`src/rtl/lsu_sequencer_if.sv`:
```
// Data-memory port of the load/store sequencer: valid/ready request channel
// plus a separate rvalid read-response channel.
interface lsu_sequencer_if #(
    parameter int ADDR_W = 32,
    parameter int DATA_W = 32
);
    logic              mem_req;
    logic              mem_we;
    logic [ADDR_W-1:0] mem_addr;
    logic [3:0]        mem_be;
    logic [DATA_W-1:0] mem_wdata;
    logic              mem_ready;
    logic              mem_rvalid;
    logic [DATA_W-1:0] mem_rdata;

    // Sequencer side: drives the request, receives the handshake and read data.
    modport master (
        output mem_req, mem_we, mem_addr, mem_be, mem_wdata,
        input  mem_ready, mem_rvalid, mem_rdata
    );

    // Memory side.
    modport slave (
        input  mem_req, mem_we, mem_addr, mem_be, mem_wdata,
        output mem_ready, mem_rvalid, mem_rdata
    );
endinterface

```
`src/rtl/lsu_sequencer.sv`:
```
// Load/store sequencer: takes one memory op from execute, stalls the pipe,
// runs it over the data-memory port and returns aligned/extended load data.
// Misaligned, illegal and timed-out accesses finish with a fault instead of hanging.
module lsu_sequencer #(
    parameter int ADDR_W  = 32,
    parameter int DATA_W  = 32,
    parameter int TIMEOUT = 16
) (
    input  logic              clk,
    input  logic              rst_n,
    input  logic              op_valid,
    input  logic              op_load,
    input  logic              op_store,
    input  logic [2:0]        funct3,
    input  logic [ADDR_W-1:0] addr,
    input  logic [DATA_W-1:0] store_data,
    output logic              stall,
    output logic              done,
    output logic [DATA_W-1:0] load_result,
    output logic              fault,
    output logic [1:0]        fault_cause,
    lsu_sequencer_if.master   mem
);

    localparam int CNT_W = (TIMEOUT > 1) ? $clog2(TIMEOUT) : 1;

    localparam logic [1:0] CAUSE_NONE     = 2'b00;
    localparam logic [1:0] CAUSE_MISALIGN = 2'b01;
    localparam logic [1:0] CAUSE_ILLEGAL  = 2'b10;
    localparam logic [1:0] CAUSE_TIMEOUT  = 2'b11;

    typedef enum logic [1:0] {S_IDLE, S_REQ, S_WAIT, S_DONE} state_e;

    state_e            state_q, state_d;
    logic [ADDR_W-1:0] addr_q, addr_d;
    logic [2:0]        f3_q, f3_d;
    logic              is_store_q, is_store_d;
    logic [3:0]        be_q, be_d;
    logic [DATA_W-1:0] wdata_q, wdata_d;
    logic [DATA_W-1:0] result_q, result_d;
    logic [1:0]        cause_q, cause_d;
    logic [CNT_W-1:0]  cnt_q, cnt_d;

    logic accept, illegal, misaligned, timed_out;

    assign accept     = op_valid && (op_load || op_store);
    assign illegal    = (op_load && op_store)
                     || (op_load && (funct3 == 3'b011 || funct3[2:1] == 2'b11))
                     || (op_store && funct3 > 3'b010);
    assign misaligned = (funct3[1:0] == 2'b10 && addr[1:0] != 2'b00)
                     || (funct3[1:0] == 2'b01 && addr[0]);
    assign timed_out  = (cnt_q == CNT_W'(TIMEOUT - 1));

    // Pick the addressed lane out of the read word and sign/zero extend it.
    function automatic logic [DATA_W-1:0] extract(input logic [DATA_W-1:0] w,
                                                  input logic [1:0]        lane,
                                                  input logic [2:0]        f3);
        logic [7:0]        b;
        logic [15:0]       h;
        logic [DATA_W-1:0] r;
        b = w[{lane, 3'b000} +: 8];
        h = lane[1] ? w[31:16] : w[15:0];
        case (f3)
            3'b000:  r = {{24{b[7]}}, b};
            3'b100:  r = {24'b0, b};
            3'b001:  r = {{16{h[15]}}, h};
            3'b101:  r = {16'b0, h};
            default: r = w;
        endcase
        extract = r;
    endfunction

    // State and captured-op registers; reset abandons any in-flight access.
    // NOTE: sequential state uses non-blocking assignments so every flop samples pre-edge values.
    always_ff @(posedge clk or negedge rst_n) begin
        if (!rst_n) begin
            state_q    <= S_IDLE;
            addr_q     <= '0;
            f3_q       <= '0;
            is_store_q <= 1'b0;
            be_q       <= '0;
            wdata_q    <= '0;
            result_q   <= '0;
            cause_q    <= CAUSE_NONE;
            cnt_q      <= '0;
        end else begin
            state_q    <= state_d;
            addr_q     <= addr_d;
            f3_q       <= f3_d;
            is_store_q <= is_store_d;
            be_q       <= be_d;
            wdata_q    <= wdata_d;
            result_q   <= result_d;
            cause_q    <= cause_d;
            cnt_q      <= cnt_d;
        end
    end

    // Next-state and output decode; bus fields only leave the block while in REQ.
    always_comb begin
        // NOTE: every comb output gets a default first so no path can infer a latch.
        state_d       = state_q;
        addr_d        = addr_q;
        f3_d          = f3_q;
        is_store_d    = is_store_q;
        be_d          = be_q;
        wdata_d       = wdata_q;
        result_d      = result_q;
        cause_d       = cause_q;
        cnt_d         = cnt_q;
        stall         = 1'b0;
        done          = 1'b0;
        load_result   = '0;
        fault         = 1'b0;
        fault_cause   = CAUSE_NONE;
        mem.mem_req   = 1'b0;
        mem.mem_we    = 1'b0;
        mem.mem_addr  = '0;
        mem.mem_be    = '0;
        mem.mem_wdata = '0;

        case (state_q)
            S_IDLE: begin
                if (accept) begin
                    stall      = 1'b1;
                    addr_d     = addr;
                    f3_d       = funct3;
                    is_store_d = op_store;
                    result_d   = '0;
                    cnt_d      = '0;
                    be_d       = 4'b1111;
                    wdata_d    = '0;
                    if (op_store) begin
                        case (funct3[1:0])
                            2'b00: begin
                                be_d    = 4'b0001 << addr[1:0];
                                wdata_d = {4{store_data[7:0]}};
                            end
                            2'b01: begin
                                be_d    = 4'b0011 << {addr[1], 1'b0};
                                wdata_d = {2{store_data[15:0]}};
                            end
                            default: wdata_d = store_data;
                        endcase
                    end
                    if (illegal) begin
                        cause_d = CAUSE_ILLEGAL;
                        state_d = S_DONE;
                    end else if (misaligned) begin
                        cause_d = CAUSE_MISALIGN;
                        state_d = S_DONE;
                    end else begin
                        cause_d = CAUSE_NONE;
                        state_d = S_REQ;
                    end
                end
            end
            S_REQ: begin
                stall         = 1'b1;
                mem.mem_req   = 1'b1;
                mem.mem_we    = is_store_q;
                mem.mem_addr  = {addr_q[ADDR_W-1:2], 2'b00};
                mem.mem_be    = be_q;
                mem.mem_wdata = wdata_q;
                if (mem.mem_ready) begin
                    if (is_store_q) begin
                        state_d = S_DONE;
                    end else if (mem.mem_rvalid) begin
                        result_d = extract(mem.mem_rdata, addr_q[1:0], f3_q);
                        state_d  = S_DONE;
                    end else begin
                        cnt_d   = '0;
                        state_d = S_WAIT;
                    end
                end else if (timed_out) begin
                    cause_d  = CAUSE_TIMEOUT;
                    result_d = '0;
                    state_d  = S_DONE;
                end else begin
                    cnt_d = cnt_q + CNT_W'(1);
                end
            end
            S_WAIT: begin
                stall = 1'b1;
                if (mem.mem_rvalid) begin
                    result_d = extract(mem.mem_rdata, addr_q[1:0], f3_q);
                    state_d  = S_DONE;
                end else if (timed_out) begin
                    cause_d  = CAUSE_TIMEOUT;
                    result_d = '0;
                    state_d  = S_DONE;
                end else begin
                    cnt_d = cnt_q + CNT_W'(1);
                end
            end
            S_DONE: begin
                done        = 1'b1;
                load_result = result_q;
                fault       = (cause_q != CAUSE_NONE);
                fault_cause = cause_q;
                state_d     = S_IDLE;
            end
            default: state_d = S_IDLE;
        endcase
    end

endmodule

```
`src/flat_wrapper.sv`:
```
// flat-port wrapper written by rule: the top's interface ports become plain ports
module lsu_sequencer_flat 
#(
    parameter int ADDR_W  = 32,
    parameter int DATA_W  = 32,
    parameter int TIMEOUT = 16
)
  (clk, rst_n, op_valid, op_load, op_store, funct3, addr, store_data, stall, done, load_result, fault, fault_cause, mem_mem_req, mem_mem_we, mem_mem_addr, mem_mem_be, mem_mem_wdata, mem_mem_ready, mem_mem_rvalid, mem_mem_rdata);
  lsu_sequencer_if #(.ADDR_W(ADDR_W), .DATA_W(DATA_W)) mem_i ();
  input  logic clk;
  input  logic rst_n;
  input  logic op_valid;
  input  logic op_load;
  input  logic op_store;
  input  logic [2:0] funct3;
  input  logic [ADDR_W-1:0] addr;
  input  logic [DATA_W-1:0] store_data;
  output logic stall;
  output logic done;
  output logic [DATA_W-1:0] load_result;
  output logic fault;
  output logic [1:0] fault_cause;
  output wire logic [$bits(mem_i.mem_req)-1:0] mem_mem_req;
  output wire logic [$bits(mem_i.mem_we)-1:0] mem_mem_we;
  output wire logic [$bits(mem_i.mem_addr)-1:0] mem_mem_addr;
  output wire logic [$bits(mem_i.mem_be)-1:0] mem_mem_be;
  output wire logic [$bits(mem_i.mem_wdata)-1:0] mem_mem_wdata;
  input wire logic [$bits(mem_i.mem_ready)-1:0] mem_mem_ready;
  input wire logic [$bits(mem_i.mem_rvalid)-1:0] mem_mem_rvalid;
  input wire logic [$bits(mem_i.mem_rdata)-1:0] mem_mem_rdata;
  assign mem_mem_req = mem_i.mem_req;
  assign mem_mem_we = mem_i.mem_we;
  assign mem_mem_addr = mem_i.mem_addr;
  assign mem_mem_be = mem_i.mem_be;
  assign mem_mem_wdata = mem_i.mem_wdata;
  assign mem_i.mem_ready = mem_mem_ready;
  assign mem_i.mem_rvalid = mem_mem_rvalid;
  assign mem_i.mem_rdata = mem_mem_rdata;
  lsu_sequencer #(.ADDR_W(ADDR_W), .DATA_W(DATA_W), .TIMEOUT(TIMEOUT)) u_core (.clk(clk), .rst_n(rst_n), .op_valid(op_valid), .op_load(op_load), .op_store(op_store), .funct3(funct3), .addr(addr), .store_data(store_data), .stall(stall), .done(done), .load_result(load_result), .fault(fault), .fault_cause(fault_cause), .mem(mem_i));
endmodule
```
`config.mk`:
```
export PLATFORM = ihp-sg13g2
export DESIGN_NAME = lsu_sequencer_flat
export DESIGN_NICKNAME = d
export VERILOG_FILES = /design/src/rtl/lsu_sequencer_if.sv /design/src/rtl/lsu_sequencer.sv /design/src/flat_wrapper.sv
export SDC_FILE = /design/constraint.sdc
export NUM_CORES = 1
export LEC_CHECK = 0
export BUFFER_PORTS_ARGS = -buffer_cell sg13g2_buf_2
export CORE_UTILIZATION = 25
export CTS_CLUSTER_DIAMETER = 40
export DETAILED_ROUTE_END_ITERATION = 7
export GPL_ROUTABILITY_DRIVEN = 0
export PLACE_DENSITY = 0.47
export SYNTH_ARGS = -nofsm -noshare
export SYNTH_HDL_FRONTEND = slang
export SYNTH_SLANG_ARGS = --single-unit
export TNS_END_PERCENT = 20
```
`constraint.sdc`:
```
create_clock -name clk -period 2.35 [get_ports clk]
set_input_delay 0.3525 -clock clk [delete_from_list [all_inputs] [get_ports clk]]
set_output_delay 0.3525 -clock clk [all_outputs]
set_load 0.1 [all_outputs]
```
==> metrics.md <==
| Metric | Value |
|---|---|
| Status | `finished, violations left` |
| Failing checks | `max-fanout violations` |
| Clock skew | `0.00483 ns` |
| Yosys top cell area share | `47.5%` |
| First-pass GRT wire length | `44800 microns` |
| Root buffer cell | `buf_8` |
| Critical Path End Type | `output pin` |
| Starting Density | `25.4%` |
| Slowest-stage cell, CP | `buf_2` |
| Total CTS buffers | `17` |
| Initial drt markers | `203` |
| Number of H-tree levels | `4` |
| Largest net degree at the start of global routing | `17` |
| Pwr/cell area | `700 nW/um^2` |
| Worst-path clk slew | `0.03 ns` |
| Net Sw Frac | `38.5%` |
| Die Height | `250 microns` |
| Hold-fix buffers at CTS | `0` |
| Commonest cells post-synth | `dfrbpq_1, and2_1, o21ai_1` |
| Routed Antenna Nets | `0` |
| Final period utilization | `83.5%` |
| Top_reg_cell synth | `dfrbpq_1` |
| Max_cap viols | `0` |
| Library cells used by synthesis | `29` |
| Chip width | `250 microns` |
| CP dominant cell by count | `buf_1` |
| Fin. Hold Viols | `0` |
| CP top delay family | `buffers and inverters` |
| Max frequency | `0.510 GHz` |
| Final Max Tran Viols | `0` |
| Vias in the first global route | `6061` |
| Mean Syn Cell Area | `16.6 sq um` |
| CP arrival | `1.61 ns` |
| Final setup vio count | `0` |
| Worst skew pair latency | `0.30 ns` |
| RSZ-0062 raised after global routing | `no` |
| Max Fanout on Critical Path | `8` |
| WL/cell | `31.8 microns` |
| P_sw | `3.79 mW` |
| Dpl cell area | `13300 sq um` |
| Deepest clock path buffer count | `2` |
| Total grt overflow | `0` |
| Ant diodes | `0` |
| Leak | `2040 nW` |
| Post-synthesis cell count | `698` |
| Clk sinks | `112` |
| Minimum clock period after layout | `1.96 ns` |
| #FFs+latches synth | `112` |
| Post-route cell area | `14000 sq um` |
| Fraction of layout cells with a size suffix above 1 | `24.7%` |
| WL final | `30400 microns` |
| Warnings from Yosys | `1` |
| Die ar. | `62500 sq um` |
| CTS tree | `built` |
| DP Wirelength | `25400 microns` |
| Total GRT Usage | `6.41%` |
| N_taps | `0` |
| Fill cell count | `3064` |
| Max-fanout violation count | `1` |
| Relative slew slack | `79.1%` |
| Mapped Area | `11600 sq um` |
| Post-synthesis sequential area ratio | `47.5%` |
| Cell taking the most area after synthesis | `dfrbpq_1` |
| Setup TNS | `0 ns` |
| Initial antenna violation count | `0` |
| Comb pwr share | `43.1%` |
| CP peak stage delay | `0.21 ns` |
| Clock network fraction of total power | `16.0%` |
| Worst Setup Path Type | `flop to output pin` |
| Most frequent cell after synthesis | `dfrbpq_1` |
| # DRC | `0` |
| Buf/Inv on CP | `5` |
| # port buffers | `210` |
| Worst hold-check path type | `input port to flop` |
| CORE AREA | `45400 sq um` |
| Routed via count | `5557` |
| Area grow syn2layout | `21.6%` |
| Rows | `56` |
| Crit path launch type | `flop` |
| Worst Tran Pin Value | `0.525 ns` |
| Post-CTS setup buffers | `0` |
| Peak supply drop | `9610 uV` |
| Internal | `6.04 mW` |
| DRT Pass-1 Iters | `4` |
| Synth top area cells | `dfrbpq_1, mux2_1, and2_1` |
| Vias per std cell | `5.81` |
| Nets | `1065` |
| IO Pins | `213` |
| WP data required | `2.00 ns` |
| Sequential power share | `40.9%` |
| Hold Slack | `0.239 ns` |
| Post_cts resized | `0` |
| Critical-path cell list | `buf_1 -> nand2b_2 -> inv_1 -> buf_1 -> buf_1 -> and2_1 -> buf_2` |
[area by class of cell]
class                      instances  area [sq um]  share of cell area [%]
timing repair buffer             302          2580                    18.4
tie                                2          14.5                   0.103
clock buffer                      17           749                    5.34
multi-input combinational        486          5000                    35.6
sequential                       112          5490                    39.1
inverter                          38           212                    1.51
[worst paths after layout]
check,startpoint,slack [ns],endpoint,depth (start not counted)
setup / recovery,u_core.state_q[1]$_DFFE_PN0P_,0.39,mem_mem_wdata[2],7
hold / removal,addr[17],0.24,u_core.addr_q[17]$_DFFE_PN0P_,2
setup reg to reg,u_core.addr_q[0]$_DFFE_PN0P_,0.74,u_core.result_q[17]$_DFFE_PN0P_,7
hold reg to reg,u_core.wdata_q[6]$_DFFE_PN0P_,0.28,u_core.wdata_q[6]$_DFFE_PN0P_,2
max in group asynchronous,rst_n,1.46,u_core.wdata_q[20]$_DFFE_PN0P_,4
min in group asynchronous,rst_n,0.28,u_core.addr_q[15]$_DFFE_PN0P_,1
[layer usage]
layer	global-route usage [%]	routed length (microns)
Metal4	0.00696	237
Metal5	0	0
Metal2	14.1	14800
Metal3	11.7	15300
[cells by family after synthesis]
family	share of synthesized area, %
simple gates	19.1
flops	47.5
mux	8.95
buf+inv	9.16
other cells	0.0628
compound gates	15.2
[worst reg2reg max path, stage delays in order (launching register included)]
cell      delay [ns]
dfrbpq_1        0.19
buf_1           0.16
or3_1           0.13
nand3_1         0.08
a221oi_1        0.46
buf_1           0.26
a21oi_1         0.09
o21ai_1         0.11
[registers in the layout, summed over array words and instances (netlist names)]
signal             count
u_core.addr_q         32
u_core.result_q       32
u_core.wdata_q        32
u_core.be_q            4
u_core.cnt_q           4
u_core.f3_q            3
u_core.cause_q         2
u_core.state_q         2
u_core.is_store_q      1
[layout by cell type (no fill, tap or decap), drive strengths merged]
cell / n
tielo: 2
nand2: 38
nor3: 3
nor2: 27
a21oi: 45
nand3: 24
dfrbpq: 112
nand3b: 1
o21ai: 89
nand2b: 39
or2: 4
a221oi: 15
buf: 319
inv: 38
nor4: 1
and2: 90
nor2b: 21
a22oi: 18
a21o: 10
mux2: 57
or3: 4
[power by group through the flow]
stage,registers (mW),clock network [mW],logic (mW)
floorplan,3.91,0,3.72
global placement,4.06,0,4.28
detailed placement,4.04,0,4.29
CTS,4.03,1.61,4.29
finish,4.02,1.58,4.24
global route,4.09,1.68,4.56
[stage by stage]
stage / setup slack [ns] / power, mW / instances / utilization, %
final: 0.388 / 9.83 / 957 / 30.9
after detailed placement: 0.615 / 8.33 / 940 / 29.3
after global placement: 0.632 / 8.33 / 940 / 29.3
after floorplan: 0.698 / 7.62 / 699 / -
after CTS: 0.300 / 9.93 / 957 / 30.9
after global routing: 0.186 / 10.3 / 957 / 30.9
(Power assumes the default switching activity.)
